==> config.mk <==
export PLATFORM = ihp-sg13g2
export DESIGN_NAME = regfile_dbg_port
export DESIGN_NICKNAME = d
export VERILOG_FILES = /design/src/rtl/regfile_dbg_pkg.sv /design/src/rtl/regfile_dbg_port.sv
export SDC_FILE = /design/constraint.sdc
export NUM_CORES = 1
export LEC_CHECK = 0
export ABC_AREA = 1
export BUFFER_PORTS_ARGS = -buffer_cell sg13g2_buf_1
export CAP_MARGIN = 20
export CELL_PAD_IN_SITES_DETAIL_PLACEMENT = 1
export CELL_PAD_IN_SITES_GLOBAL_PLACEMENT = 1
export CORE_ASPECT_RATIO = 0.6
export CORE_UTILIZATION = 35
export DETAILED_ROUTE_END_ITERATION = 7
export HOLD_SLACK_MARGIN = 0.03
export PLACE_DENSITY_LB_ADDON = 0.1
export SLEW_MARGIN = 0
export SYNTH_ARGS = -nofsm -noshare
export SYNTH_HDL_FRONTEND = slang
export SYNTH_SLANG_ARGS = --single-unit
==> constraint.sdc <==
create_clock -name clk -period 1.15 [get_ports clk]
set_input_delay 0.23 -clock clk [delete_from_list [all_inputs] [get_ports clk]]
set_output_delay 0.23 -clock clk [all_outputs]
set_load 0.01 [all_outputs]
==> src/rtl/regfile_dbg_pkg.sv <==
// Shared encodings for the register-file debug port: host opcodes, FSM states
// and default datapath widths.
package regfile_dbg_pkg;

    localparam int DATA_W_DEF = 32;
    localparam int ADDR_W_DEF = 5;

    typedef enum logic [1:0] {
        OP_READ  = 2'b00,
        OP_WRITE = 2'b01,
        OP_DUMP  = 2'b10,
        OP_RSVD  = 2'b11
    } op_e;

    typedef enum logic [1:0] {
        ST_IDLE   = 2'b00,
        ST_ACCESS = 2'b01,
        ST_RESP   = 2'b10
    } state_e;

endpackage

==> src/rtl/regfile_dbg_port.sv <==
// Host-side debug initiator for the register file: turns READ/WRITE/DUMP commands
// into RF port accesses and returns one response per register touched.
module regfile_dbg_port
    import regfile_dbg_pkg::*;
#(
    parameter int DATA_W     = DATA_W_DEF,
    parameter int ADDR_W     = ADDR_W_DEF,
    parameter int NUM_REGS   = 32,
    parameter int PROTECT_X0 = 1
) (
    input  logic              clk,
    input  logic              rst,
    input  logic              cmd_valid,
    output logic              cmd_ready,
    input  logic [1:0]        cmd_op,
    input  logic [ADDR_W-1:0] cmd_addr,
    input  logic [DATA_W-1:0] cmd_wdata,
    output logic              rsp_valid,
    input  logic              rsp_ready,
    output logic [ADDR_W-1:0] rsp_addr,
    output logic [DATA_W-1:0] rsp_data,
    output logic              rsp_err,
    output logic              rsp_last,
    output logic [ADDR_W-1:0] rf_a1,
    input  logic [DATA_W-1:0] rf_rd1,
    output logic [ADDR_W-1:0] rf_a3,
    output logic [DATA_W-1:0] rf_wd3,
    output logic              rf_we3,
    output logic              dbg_active
);

    localparam logic [ADDR_W-1:0] LAST_IDX = ADDR_W'(NUM_REGS - 1);

    state_e            r_state;
    op_e               r_op;
    logic [ADDR_W-1:0] r_addr;
    logic [DATA_W-1:0] r_wdata;
    logic [ADDR_W-1:0] r_rsp_addr;
    logic [DATA_W-1:0] r_rsp_data;
    logic              r_rsp_err;
    logic              r_rsp_last;

    logic w_x0_blocked;
    logic w_we;

    assign w_x0_blocked = (PROTECT_X0 != 0) && (r_addr == '0);
    assign w_we         = (r_state == ST_ACCESS) && (r_op == OP_WRITE) && !w_x0_blocked;

    // Reset masks the strobe combinationally so an op caught mid-ACCESS never commits.
    assign rf_we3     = w_we && !rst;
    assign rf_a1      = r_addr;
    assign rf_a3      = r_addr;
    assign rf_wd3     = r_wdata;
    assign cmd_ready  = (r_state == ST_IDLE);
    assign rsp_valid  = (r_state == ST_RESP);
    assign dbg_active = (r_state != ST_IDLE);
    assign rsp_addr   = r_rsp_addr;
    assign rsp_data   = r_rsp_data;
    assign rsp_err    = r_rsp_err;
    assign rsp_last   = r_rsp_last;

    always_ff @(posedge clk) begin
        if (rst) begin
            r_state    <= ST_IDLE;
            r_op       <= OP_READ;
            r_addr     <= '0;
            r_wdata    <= '0;
            r_rsp_addr <= '0;
            r_rsp_data <= '0;
            r_rsp_err  <= 1'b0;
            r_rsp_last <= 1'b0;
        end else begin
            case (r_state)
                ST_IDLE: begin
                    if (cmd_valid) begin
                        r_op    <= op_e'(cmd_op);
                        r_addr  <= (op_e'(cmd_op) == OP_DUMP) ? '0 : cmd_addr;
                        r_wdata <= cmd_wdata;
                        r_state <= ST_ACCESS;
                    end
                end
                ST_ACCESS: begin
                    r_rsp_addr <= r_addr;
                    r_rsp_err  <= 1'b0;
                    r_rsp_last <= !((r_op == OP_DUMP) && (r_addr < LAST_IDX));
                    case (r_op)
                        OP_READ, OP_DUMP: r_rsp_data <= rf_rd1;
                        OP_WRITE: begin
                            if (w_x0_blocked) begin
                                r_rsp_data <= '0;
                                r_rsp_err  <= 1'b1;
                            end else begin
                                r_rsp_data <= r_wdata;
                            end
                        end
                        default: begin
                            r_rsp_data <= '0;
                            r_rsp_err  <= 1'b1;
                        end
                    endcase
                    r_state <= ST_RESP;
                end
                ST_RESP: begin
                    // Only a DUMP short of the last index clears rsp_last, so it doubles as "continue".
                    if (rsp_ready) begin
                        if (!r_rsp_last) begin
                            r_addr  <= r_addr + ADDR_W'(1);
                            r_state <= ST_ACCESS;
                        end else begin
                            r_state <= ST_IDLE;
                        end
                    end
                end
                default: r_state <= ST_IDLE;
            endcase
        end
    end

endmodule

After elaboration in Yosys (flattened, before gate mapping)
Cells that the tools add are included.

Memories kept: 0. Bits in writable memories: 0. Output and inout bits: 85. Logic and storage cells: 47. Bits in registers: 80. Latch bits: 0. Input port bits: 75. Bits in read-only memories: 0.

Reductions and logical operators: 16. Divide/modulo/power cells: 0. Muxes and demuxes: 13. $add $sub $neg: 1. Shifts and indexed selects: 0. $mul: 0. Equal/unequal tests: 8. Order comparisons: 1. Bitwise gates (word level): 0.

Operator list (number): 32-bit one-hot mux with 2 select lines (1); 32-bit two-way mux (1); 5-bit two-way mux (4); 5-bit one-hot mux with 2 select lines (1); 2-bit equality test (second input constant) (3); 2-bit one-hot mux with 3 select lines (1); 5-bit by 1-bit adder with 5-bit output (second input constant) (1); 5-bit logical NOT (1); 5-bit less-than comparator (second input constant) (1); 2-bit by 1-bit equality test with 1-bit output (second input constant) (2); 1-bit logical AND (4); 2-bit logical NOT (2); 2-bit two-way mux (2); 2-bit inequality test (second input constant) (2); 2-bit AND reduction (2); 4-bit AND reduction (1); 2-bit nonzero test (2); 1-bit logical NOT (3); 1-bit two-way mux (2); 2-bit by 1-bit inequality test with 1-bit output (second input constant) (1); 1-bit one-hot mux with 2 select lines (1); 2-bit OR reduction (1).

Logic depth before layout (Yosys ltp)
Gate-level depths: netlist of the first run.

Depth in word-level cells: 4. Gate-level depth with buffers: 8.

Least setup slack after synthesis of the first run
No wires, ideal clock.

Kind: register to output. From: register r_state[0]. To: output port rf_we3. Arrival: 786 ps. Setup slack: 134 ps. Stages on the path, launching flop included: 7. Data required time: 920 ps. Path through: dfrbpq_1 inv_2 nor2_1 buf_2 inv_2 buf_2 nor4_1.

Cells in the longest elaborated chain, start to end: 4.

Ends and longest elaborated chain: start, declared (line regfile_dbg_port.sv:34) `state_e r_state;`; start signal, assigned (line regfile_dbg_port.sv:64) `r_state <= ST_IDLE;`; start signal, assigned (line regfile_dbg_port.sv:79) `r_state <= ST_ACCESS;`; start signal, assigned (line regfile_dbg_port.sv:101) `r_state <= ST_RESP;`; 2-bit by 1-bit equality test with 1-bit output (line regfile_dbg_port.sv:47) `assign w_we = (r_state == ST_ACCESS) && (r_op == OP_WRITE) && !w_x0_blocked;`; 1-bit logical AND (2 in series) (line regfile_dbg_port.sv:47); 1-bit logical AND (line regfile_dbg_port.sv:50) `assign rf_we3 = w_we && !rst;`; end, declared (line regfile_dbg_port.sv:28) `output logic rf_we3,`.

Every way passes these cells.

Worst setup path in the final report of the first run
From: register r_addr[1] (netlist: rf_a1[1]). To: output port rf_we3.

Cells in the longest elaborated chain, start to end: 4.

Ends and longest elaborated chain: start, declared (line regfile_dbg_port.sv:36) `logic [ADDR_W-1:0] r_addr;`; start signal, assigned (line regfile_dbg_port.sv:77) `r_addr <= (op_e'(cmd_op) == OP_DUMP) ? '0 : cmd_addr;`; start signal, assigned (line regfile_dbg_port.sv:107) `r_addr <= r_addr + ADDR_W'(1);`; 5-bit logical NOT (line regfile_dbg_port.sv:46) `assign w_x0_blocked = (PROTECT_X0 != 0) && (r_addr == '0);`; 1-bit logical NOT (line regfile_dbg_port.sv:47); 1-bit logical AND (line regfile_dbg_port.sv:47); 1-bit logical AND (line regfile_dbg_port.sv:50).

Every way passes these cells.

==> results by group, run 1 <==
Status
  • Outcome: finished with violations
  • Violated checks: fanout limit, setup timing

Synth
  • Post-synthesis xor/xnor area fraction: 0%
  • Sequential element share of the synthesized area: 56.9%
  • Syn_area_per_cell: 15.9 µm²
  • Synth Warn #: 1
  • Most frequent cell after synthesis: a21oi_1
  • Largest family of logic cells by synthesized area: compound AO/OA/AOI/OAI gates
  • Synth top area share: 56.9%
  • Post-synth top area cell: dfrbpq_1
  • Post-synth cell types: 20
  • Synth cell count leaders: a21oi_1 (111), dfrbpq_1 (80), o21ai_1 (78), inv_1 (44), nand3_1 (37)
  • Area of the mapped netlist: 6890 µm²
  • Compound-Gate Fraction of Synth Area: 24.9%
  • Prevailing post-synth register cell: dfrbpq_1
  • Simple-gate portion of the synthesized area: 9.56%
  • Synth top area cells: dfrbpq_1 (57%), a21oi_1 (15%), o21ai_1 (10%)
  • Syn Inst Count: 433
  • FF+latch count, synth: 80
  • Multiplexer area fraction after synthesis: 0%

Detailed routing
  • Detailed Routing Iterations Pass 1: 4
  • Routed wire length: 20300 µm
  • First DRT Iteration DRCs: 161
  • Metal2 Routed Length: 10800 µm
  • DRC: 0
  • Avg WL per Cell: 27.8 µm
  • Vias: 3798
  • Vias per cell: 5.20
  • Metal3 routed WL: 9400 µm
  • Routed wl Metal4: 46 µm
  • Highest Signal Layer: Metal4
  • Post-route antenna net violation count: 0

Min path
  • Hold Crit Depth: 3
  • Hold crit path type: input port to flip-flop

Placed design
  • Cells after DPL: 699
  • Detail Placement HPWL: 16300 µm
  • Gpl congestion: 0.527
  • Number of port buffers: 159

GRT
  • GR Util All Layers: 9.01%
  • Vias in the first global route: 4321
  • Total gr overflow: 0
  • First-pass GRT wire length: 31300 µm
  • Initial antenna violation count: 0
  • Largest net degree at the start of global routing: 17

Floorplanning
  • Chip height: 144 µm
  • Die X: 216 µm
  • Die area: 31100 µm²
  • Ports: 160
  • Tapcells: 0
  • Core area: 19100 µm²
  • Row cnt: 28
  • Starting Density: 36.1%

Final layout
  • Area taken by multi-input logic gates: 2400 µm²
  • Layout Nets: 807
  • Non-filler cells, final: 730
  • Ant diodes: 0
  • Area growth, synth to finish: 43.4%
  • Filler Cell Count: 1362
  • Register Area: 3920 µm²
  • Share of layout cells above drive strength 1: 8.36%

Clock network
  • Max Root-Sink Buffers: 2
  • Latest clock arrival within the worst-skew pair: 290 ps
  • Cts-stage hold buffer count: 0
  • H-tree levels: 4
  • Clock slew at reported path FFs: 30 ps
  • CTS Buf Count: 17
  • CTS tree: done
  • Root buf cell: buf_8
  • Clock Sinks: 80

Setup path
  • CP Capture Type: output pin
  • Critical Path Start: rf_a1[1]
  • CP Depth: 6
  • Critical Path RT: 920 ps
  • Startpoint types: flip-flop
  • Crit-path max cell delay: 180 ps
  • R2R cell count: 11
  • Crit-path max FO: 2
  • Buffers & Inverters on Critical Path: 2
  • Setup Crit Path Kind: flip-flop to output pin
  • Slowest-stage cell, CP: dfrbpq_1
  • CP cell instances: nor2_2 > nand4_1 > nand2_1 > buf_1 > nor4_2 > buf_2
  • Last element of the critical path: rf_we3
  • Reg-to-Reg Start: rf_a1[1]
  • Arrival time worst endpoint: 1010 ps
  • CP delay by family, top: simple AND/OR/NAND/NOR gates
  • FF-to-FF End: rsp_err
  • FF-to-FF setup slack: -10 ps

Timing
  • Max-slew violation count: 0
  • Pins over their fanout limit: 1
  • Unrepaired setup endpoints after global routing: yes
  • Setup slack after layout: -85.1 ps
  • Hold Fails Final Rpt: 0
  • Tcrit/Tclk final: 107%
  • Final setup fails: 2
  • F_max: 0.810 GHz
  • Worst-Margin Slew: 198 ps
  • Clock period minus worst slack: 1240 ps
  • Layout Skew: 2.86 ps
  • Relative slew slack: 92.1%

Pwr
  • Power Density: 825 nW/µm²
  • Static Leak: 559 nW
  • Peak supply drop: 11.4 mV
  • Total power: 8.15 mW

Run
  • Max_cap viols: 0
==> timing repair <==
item / 4_1_cts / 5_1_grt
gates resized for setup: 10 / 9
cloned: 0 / 0
setup buffers: 10 / 8
setup endpoints to repair: 2 / 34
pin swaps: 1 / 6
==> area by class of cell <==
type                       instances  share of cell area [%]
sequential                        80                    39.7
multi-input combinational        266                    24.3
timing repair buffer             240                    19.8
clock buffer                      17                    7.59
tie                               80                    5.88
inverter                          47                    2.74
==> metrics by stage <==
stage	worst slack, ps	setup TNS [ps]	util, %	area, µm²	hold WS [ps]
after floorplan	134	0	-	7460	283
after global placement	134	0	46.8	8950	288
after detailed placement	88.4	0	46.8	8950	291
after CTS	-54.9	-85.6	51.3	9800	119
after global routing	-234	-499	51.7	9880	125
final	-85.1	-92.7	51.7	9880	133
==> kinds of logic (layout without fill, tap and decap cells) <==
group | count (synthesis) | in the layout
AO/OA/AOI/OAI | 189 | 189
flip-flops | 80 | 80
buffers and inverters | 86 | 304
AND/OR/NAND/NOR | 77 | 77
other | 1 | 80
==> where the power goes <==
part | total, mW | internal (mW) | switching, mW
combinational | 0.988 | 0.382 | 0.606
clock | 2.98 | 2.08 | 0.901
sequential | 4.18 | 4.07 | 0.107
==> placed cells by master (no fill, tap or decap), types with 2 or more instances in the layout <==
cell and count:
nor2_2 4, a21oi_1 110, nand2_2 3, buf_4 3, nor2_1 7, inv_1 41, nand3_1 37, buf_16 16
dfrbpq_1 79, buf_1 212, tiehi 80, nor3_1 2, inv_2 5, nand2_1 18, nor2b_1 3, o21ai_1 78
buf_2 15, buf_8 11
==> per-layer routing <==
layer,track usage (%),vias to the layer above
Metal5,0,-
Metal4,0,0
Metal3,14.9,10
Metal2,22.1,1735
Metal1,-,2053
==> tightest hold or removal path, stage by stage <==
cell,delay (ps)
buf_1,60
nand3_1,50
a21oi_1,60
==> flip-flops by register name, indices dropped and copies added, names as in the netlist <==
signal / cells
rsp_addr: 5
r_op: 2
r_state: 2
rsp_data: 32
rsp_err: 1
rsp_last: 1
rf_a1: 5
rf_wd3: 32
==> worst min path at each step <==
stage             startpoint          to  slack, ps
5_1_grt        cmd_wdata[16]  rf_wd3[16]        130
3_5_place_dp      rf_wd3[28]  rf_wd3[28]        290
2_1_floorplan            rst  r_state[1]        280
3_3_place_gp      rf_wd3[28]  rf_wd3[28]        290
6_report         cmd_addr[0]    rf_a1[0]        130
4_1_cts         cmd_wdata[2]   rf_wd3[2]        120
Note: power is estimated with default switching activity, not from simulation.
==> run 2, diff against run 1 <==
--- a/config.mk
+++ b/config.mk
@@ -5,7 +5,7 @@
 export SDC_FILE = /design/constraint.sdc
 export NUM_CORES = 1
 export LEC_CHECK = 0
-export ABC_AREA = 1
+export ABC_AREA = 0
 export BUFFER_PORTS_ARGS = -buffer_cell sg13g2_buf_1
 export CAP_MARGIN = 20
 export CELL_PAD_IN_SITES_DETAIL_PLACEMENT = 1
@@ -15,6 +15,7 @@
 export DETAILED_ROUTE_END_ITERATION = 7
 export HOLD_SLACK_MARGIN = 0.03
 export PLACE_DENSITY_LB_ADDON = 0.1
+export SKIP_LAST_GASP = 1
 export SLEW_MARGIN = 0
 export SYNTH_ARGS = -nofsm -noshare
 export SYNTH_HDL_FRONTEND = slang
==> run 2 against run 1 <==
Against the previous run:
- the run still ends with fanout limit, setup timing unresolved
- critical endpoint unchanged
- non-clock buffer count shrank 1
- synthesized area up 3.9%
- hold slack got worse by 30 ps
==> results by group, run 2 <==
Clock network
  • H-tree levels: 4 (unchanged)
  • Root buf cell: buf_8
  • Clock slew at reported path FFs: 30 ps (about the same)
  • Max Root-Sink Buffers: 2 (unchanged)
  • CTS tree: done
  • Latest clock arrival within the worst-skew pair: 300 ps (about the same)
  • CTS Buf Count: 17 (unchanged)
  • Clock Sinks: 80 (unchanged)

Final layout
  • Most common cell after layout, fill and taps aside: buf_1
  • Non-filler cells, final: 720 (-1.4%)
  • Layout Nets: 797 (-1.2%)
  • Share of layout cells above drive strength 1: 9.86% (+1.5 points)
  • Filler Cell Count: 1384 (+1.6%)
  • Area growth, synth to finish: 40.6%
  • Most frequent cells in the layout: buf_1 (202), nand2_1 (81), tiehi (80), a21oi_1 (78), dfrbpq_1 (74)
  • Ant diodes: 0 (unchanged)

Timing
  • Clock period minus worst slack: 1150 ps (-81.9 ps)
  • Layout Skew: 5.47 ps (+2.60 ps)
  • Max-slew violation count: 0 (unchanged)
  • Pins over their fanout limit: 1 (unchanged)
  • Hold Fails Final Rpt: 0 (unchanged)
  • Worst-Margin Slew: 302 ps (+105 ps)
  • Relative slew slack: 87.9% (-4.2 points)
  • Unrepaired setup endpoints after global routing: yes
  • Fin Hold WS: 103 ps (-30.3 ps)
  • F_max: 0.867 GHz (+7.1%)
  • Tcrit/Tclk final: 100% (-7.1 points)
  • Setup slack after layout: -3.22 ps (+81.9 ps)
  • Final setup fails: 1 (-1)

Synth
  • Sequential element share of the synthesized area: 54.8% (-2.1 points)
  • Synth Warn #: 1 (unchanged)
  • Largest family of logic cells by synthesized area: compound AO/OA/AOI/OAI gates
  • Synth top area cells: dfrbpq_1 (55%), a21oi_1 (9.9%), nand2_1 (8.3%)
  • Syn Inst Count: 426 (-1.6%)
  • Synth cell count leaders: nand2_1 (82), dfrbpq_1 (80), a21oi_1 (78), inv_1 (38), a221oi_1 (37)
  • Multiplexer area fraction after synthesis: 0% (unchanged)
  • Simple-gate portion of the synthesized area: 16.5% (+6.9 points)
  • Syn_area_per_cell: 16.8 µm² (+5.6%)
  • Synth top area share: 54.8% (-2.1 points)
  • Post-synth top area cell: dfrbpq_1
  • Most frequent cell after synthesis: nand2_1
  • FF+latch count, synth: 80 (unchanged)
  • Compound-Gate Fraction of Synth Area: 18.4% (-6.5 points)
  • Post-synthesis xor/xnor area fraction: 0% (unchanged)
  • Post-synth cell types: 27 (+35%)
  • Prevailing post-synth register cell: dfrbpq_1
  • Area of the mapped netlist: 7160 µm² (+3.9%)

Setup path
  • Critical Path RT: 920 ps (about the same)
  • Crit-path max cell delay: 190 ps (about the same)
  • Arrival time worst endpoint: 920 ps (-90 ps)
  • CP cell instances: nor4_2 > a21oi_2 > nand2_2 > nor3_2 > buf_2
  • Critical Path Start: rf_a1[4]
  • CP Capture Type: output pin
  • Startpoint types: flip-flop
  • Setup Crit Path Kind: flip-flop to output pin
  • Reg-to-Reg Start: rf_a1[0]
  • Slowest-stage cell, CP: dfrbpq_2
  • Crit-path max FO: 2 (unchanged)

Floorplanning
  • Core area: 19500 µm² (+2.1%)
  • Ports: 160 (unchanged)
  • Tapcells: 0 (unchanged)
  • Chip height: 146 µm (+1.5%)
  • Starting Density: 36.7% (+0.62 points)
  • Die X: 220 µm (+1.6%)
  • Die area: 32000 µm² (+3.1%)
  • Row cnt: 28 (unchanged)

Pwr
  • Static Leak: 574 nW (+2.6%)
  • Peak supply drop: 11.9 mV (+4.7%)
  • Power Density: 799 nW/µm² (-3.1%)

Detailed routing
  • Post-route antenna net violation count: 0 (unchanged)
  • First DRT Iteration DRCs: 159 (-1.2%)
  • Metal2 Routed Length: 10100 µm (-6.6%)
  • Routed wl Metal4: 69 µm (+50%)
  • Vias per cell: 5.33 (+2.3%)
  • Routed wire length: 20300 µm (about the same)
  • Avg WL per Cell: 28.2 µm (+1.4%)
  • Metal3 routed WL: 10100 µm (+7.3%)
  • Detailed Routing Iterations Pass 1: 4 (unchanged)
  • Vias: 3834 (+0.95%)
  • Highest Signal Layer: Metal4
  • DRC: 0 (unchanged)

Placed design
  • Gpl congestion: 0.526 (-0.19%)
  • Cells after DPL: 691 (-1.1%)
  • Detail Placement HPWL: 16500 µm (+1.1%)
  • Number of port buffers: 159 (unchanged)
  • Setup WS pre-CTS: 17.6 ps (-70.8 ps)

Run
  • Max_cap viols: 0 (unchanged)

GRT
  • Largest net degree at the start of global routing: 17 (unchanged)
  • Total gr overflow: 0 (unchanged)
  • Initial antenna violation count: 0 (unchanged)
  • Vias in the first global route: 4367 (+1.1%)
  • GR Util All Layers: 8.64% (-0.38 points)
  • First-pass GRT wire length: 31200 µm (-0.26%)

Min path
  • HP Start: cmd_wdata[1]
  • Hold crit path type: input port to flip-flop

Status
  • Violated checks: fanout limit, setup timing
  • Outcome: finished with violations
## run 2: cell types whose count changed after synthesis, moves of 4 or more
cell / previous run / this run
a21oi_1: 111 / 78
a221oi_1: 0 / 37
buf_1: 28 / 20
buf_8: 1 / 12
inv_1: 44 / 38
nand2_1: 19 / 82
nand2b_1: 1 / 6
nor2_1: 9 / 2
nor2b_1: 3 / 7
o21ai_1: 78 / 3
## run 2: power by group
part / internal, mW / switching (mW)
logic: 0.412 / 0.535
registers: 4.02 / 0.0845
clock network: 2.08 / 0.913
total: 6.51 / 1.53
## run 2: metrics by stage
stage,total power [mW],instance area [µm²],util [%],TNS [ps]
global route,8.34,10100,51.6,-120
finish,8.04,10100,51.6,-3.22
floorplan,4.62,7730,-,0
detailed placement,4.97,9040,46.3,0
global placement,4.95,9040,46.3,0
CTS,8.02,9890,50.7,-141
## run 2: path summary, 6_finish.rpt
path | to | slack [ps] | depth (start not counted)
setup / recovery | rf_we3 | -3 | 5
hold / removal | rf_wd3[1] | 100 | 3
setup reg to reg | rsp_data[11] | 70 | 8
hold reg to reg | rsp_data[13] | 300 | 2
## run 2: repair_timing
item                       CTS  global route
gates resized for setup     14            20
setup buffers                7             7
hold buffers                 0             0
pin swaps                    3             7
setup endpoints to repair    3            37
## run 2: cell families after synthesis
| group | after synthesis |
|---|---|
| flops | 80 |
| compound gates | 122 |
| simple gates | 143 |
| other cells | 1 |
| buf+inv | 80 |
## run 2: cell type report
class	instances	area, µm²	share of cell area [%]
Clock buffer	17	749	7.45
Inverter	39	220	2.18
Multi-Input combinational cell	265	2520	25.0
Sequential cell	80	3930	39.1
Tie cell	80	581	5.77
Timing Repair Buffer	239	2060	20.5
## run 2: per-layer routing
| layer | up-vias | track usage (%) |
|---|---|---|
| Metal2 | 1768 | 19.6 |
| Metal3 | 20 | 15.3 |
| Metal5 | - | 0 |
| Metal4 | 0 | 0 |
| Metal1 | 2046 | - |
## run 2: worst max-delay path: cells and delay by family, from the launching register on
kind	cells	cell delay, ps
buffers and inverters	1	90
DFF	1	190
AOI/OAI and AO/OA	1	110
and+or+nand+nor	3	230
==> run 3, diff against run 2 <==
--- a/config.mk
+++ b/config.mk
@@ -12,6 +12,7 @@
 export CELL_PAD_IN_SITES_GLOBAL_PLACEMENT = 1
 export CORE_ASPECT_RATIO = 0.6
 export CORE_UTILIZATION = 35
+export CTS_BUF_LIST = sg13g2_buf_4 sg13g2_buf_8
 export DETAILED_ROUTE_END_ITERATION = 7
 export HOLD_SLACK_MARGIN = 0.03
 export PLACE_DENSITY_LB_ADDON = 0.1
==> constraint.sdc (replaced) <==
create_clock -name clk -period 1.15 [get_ports clk]
set_input_delay 0.0575 -clock clk [delete_from_list [all_inputs] [get_ports clk]]
set_output_delay 0.0575 -clock clk [all_outputs]
set_load 0.01 [all_outputs]
==> run 3 against run 2 <==
Against the previous run:
- the run ends with fanout limit unresolved
- via count up 3.8%
- register-to-register slack about the same
- sequential share of layout area shrank 0.18 points
- largest power group unchanged
- wire length grew 2.3%
- critical path type unchanged
- clock skew is 1.8 ps lower
- clock power shrank 39%
- clock-buffer cell count stayed put
- critical path depth grew 2
- worst setup slack improved by 48 ps
- largest cell class unchanged
- global-route usage is 0.18 points higher
- core utilization increased by 0.23 points
- sequential power about the same
==> results by group, run 3 (synthesized netlist as in run 2, its figures left out) <==
GRT
  • First-pass GRT wire length: 32000 µm (+2.5%)
  • Vias in the first global route: 4517 (+3.4%)
  • Initial antenna violation count: 0 (unchanged)
  • Largest net degree at the start of global routing: 17 (unchanged)
  • Total gr overflow: 0 (unchanged)
  • GR Util All Layers: 8.82% (+0.18 points)

Floorplanning
  • Core area: 19500 µm² (unchanged)
  • Tapcells: 0 (unchanged)
  • Row cnt: 28 (unchanged)
  • Die area: 32000 µm² (unchanged)
  • Starting Density: 36.7% (unchanged)
  • Die X: 220 µm (unchanged)
  • Ports: 160 (unchanged)
  • Chip height: 146 µm (unchanged)

Setup path
  • Startpoint types: flip-flop
  • CP Capture Type: output pin
  • R2R cell count: 8 (unchanged)
  • Arrival time worst endpoint: 1050 ps (+130 ps)
  • Setup Crit Path Kind: flip-flop to output pin
  • FF-to-FF setup slack: 80 ps (about the same)
  • FF-to-FF End: rsp_data[11]
  • Critical Path RT: 1090 ps (+170 ps)
  • Crit-path max FO: 3 (+1)
  • Reg-to-Reg Start: rf_a1[2]

Clock network
  • Latest clock arrival within the worst-skew pair: 230 ps (-70 ps)
  • CTS Buf Count: 17 (unchanged)
  • H-tree levels: 4 (unchanged)
  • CTS tree: done
  • Clock slew at reported path FFs: 30 ps (about the same)
  • Root buf cell: buf_8
  • Clock Sinks: 80 (unchanged)
  • Max Root-Sink Buffers: 2 (unchanged)

Pwr
  • Static Leak: 569 nW (-0.82%)
  • Peak supply drop: 7.38 mV (-38%)
  • Total power: 6.90 mW (-14%)
  • Power Density: 682 nW/µm² (-15%)

Timing
  • Unrepaired setup endpoints after global routing: yes
  • Tcrit/Tclk final: 96.1% (-4.1 points)
  • Pins over their fanout limit: 1 (unchanged)
  • Max-slew violation count: 0 (unchanged)
  • Relative slew slack: 92.0% (+4.1 points)
  • Layout Skew: 3.65 ps (-1.82 ps)
  • Worst-Margin Slew: 200 ps (-102 ps)
  • F_max: 0.904 GHz (+4.3%)
  • Setup slack after layout: 44.4 ps (+47.6 ps)
  • Clock period minus worst slack: 1110 ps (-47.6 ps)
  • Hold Fails Final Rpt: 0 (unchanged)
  • Final setup fails: 0 (-1)
  • Setup TNS: 0 ps (+3.22 ps)

Status
  • Outcome: finished with violations
  • Violated checks: fanout limit

Run
  • Max_cap viols: 0 (unchanged)

Detailed routing
  • DRC: 0 (unchanged)
  • Vias: 3979 (+3.8%)
  • Routed wire length: 20800 µm (+2.3%)
  • Post-route antenna net violation count: 0 (unchanged)
  • Detailed Routing Iterations Pass 1: 4 (unchanged)
  • Avg WL per Cell: 27.6 µm (-1.9%)
  • First DRT Iteration DRCs: 278 (+75%)
  • Vias per cell: 5.30 (-0.50%)

Min path
  • Hold Crit Depth: 3 (unchanged)
  • WHS Endpoint: rsp_data[25]
  • HP Start: rf_rd1[25]
  • Hold crit path type: input port to flip-flop

Final layout
  • Area growth, synth to finish: 41.3%
  • Most common cell after layout, fill and taps aside: buf_1
  • Layout Nets: 828 (+3.9%)
  • Share of layout cells above drive strength 1: 7.99% (-1.9 points)
  • Final core occ: 51.8% (+0.23 points)
  • Most frequent cells in the layout: buf_1 (210), nand2_1 (81), tiehi (80), a21oi_1 (77), dfrbpq_1 (74)
  • Ant diodes: 0 (unchanged)
  • Non-filler cells, final: 751 (+4.3%)

Placed design
  • Number of port buffers: 159 (unchanged)
  • Cells after DPL: 694 (+0.43%)
  • Gpl congestion: 0.531 (+0.97%)
  • Detail Placement HPWL: 16500 µm (+0.22%)
  • Setup WS pre-CTS: 2.26 ps (-15.3 ps)
run 3: repair_timing:
action / 4_1_cts / 5_1_grt
setup buffers: 5 / 1
pin swaps: 2 / 6
gates resized for setup: 5 / 15
endpoints found under the setup margin: 2 / 19
hold buffers: 34 / 0
hold endpoints to repair: 34 / 0
run 3: worst max path at each step:
stage                     depth (start not counted)  slack (ps)  startpoint           to
final                                             7          40    rf_a1[2]       rf_we3
after global routing                              7         -40    rf_a1[2]       rf_we3
after CTS                                         7           9    rf_a1[4]       rf_we3
after detailed placement                          5           2  r_state[1]     rf_a1[1]
after global placement                            5          80  r_state[1]     rf_a1[1]
after floorplan                                   5         190    rf_a1[1]  rsp_data[0]
run 3: routing by layer:
metal	GRT usage, %	routed length (µm)	up-vias
Metal3	15.2	9740	58
Metal5	0	38	-
Metal1	-	-	2108
Metal2	20.5	10700	1806
Metal4	0	249	7
run 3: critical path, stage by stage, from the launching register on:
cell and delay, ps:
dfrbpq_2 190, nor4_2 180, a21oi_2 110, buf_8 90, buf_2 80, nand2_2 40, nor3_2 40, buf_2 90
run 3: layout make-up:
class / count / area (µm²)
Fill cell: 1382 / 9400
Sequential cell: 80 / 3930
Multi-Input combinational cell: 265 / 2520
Timing Repair Buffer: 270 / 2460
Tie cell: 80 / 581
Clock buffer: 17 / 401
Inverter: 39 / 216
run 3: metrics by stage:
stage,hold slack [ps],area (µm²)
after detailed placement,231,9050
final,56.4,10100
after CTS,42.3,10100
after global placement,225,9050
after global routing,40.1,10100
after floorplan,163,7730
run 3: power breakdown:
part           internal [mW]  switching (mW)
combinational          0.430           0.543
clock                   1.07           0.743
sequential              4.02          0.0857
total                   5.52            1.37
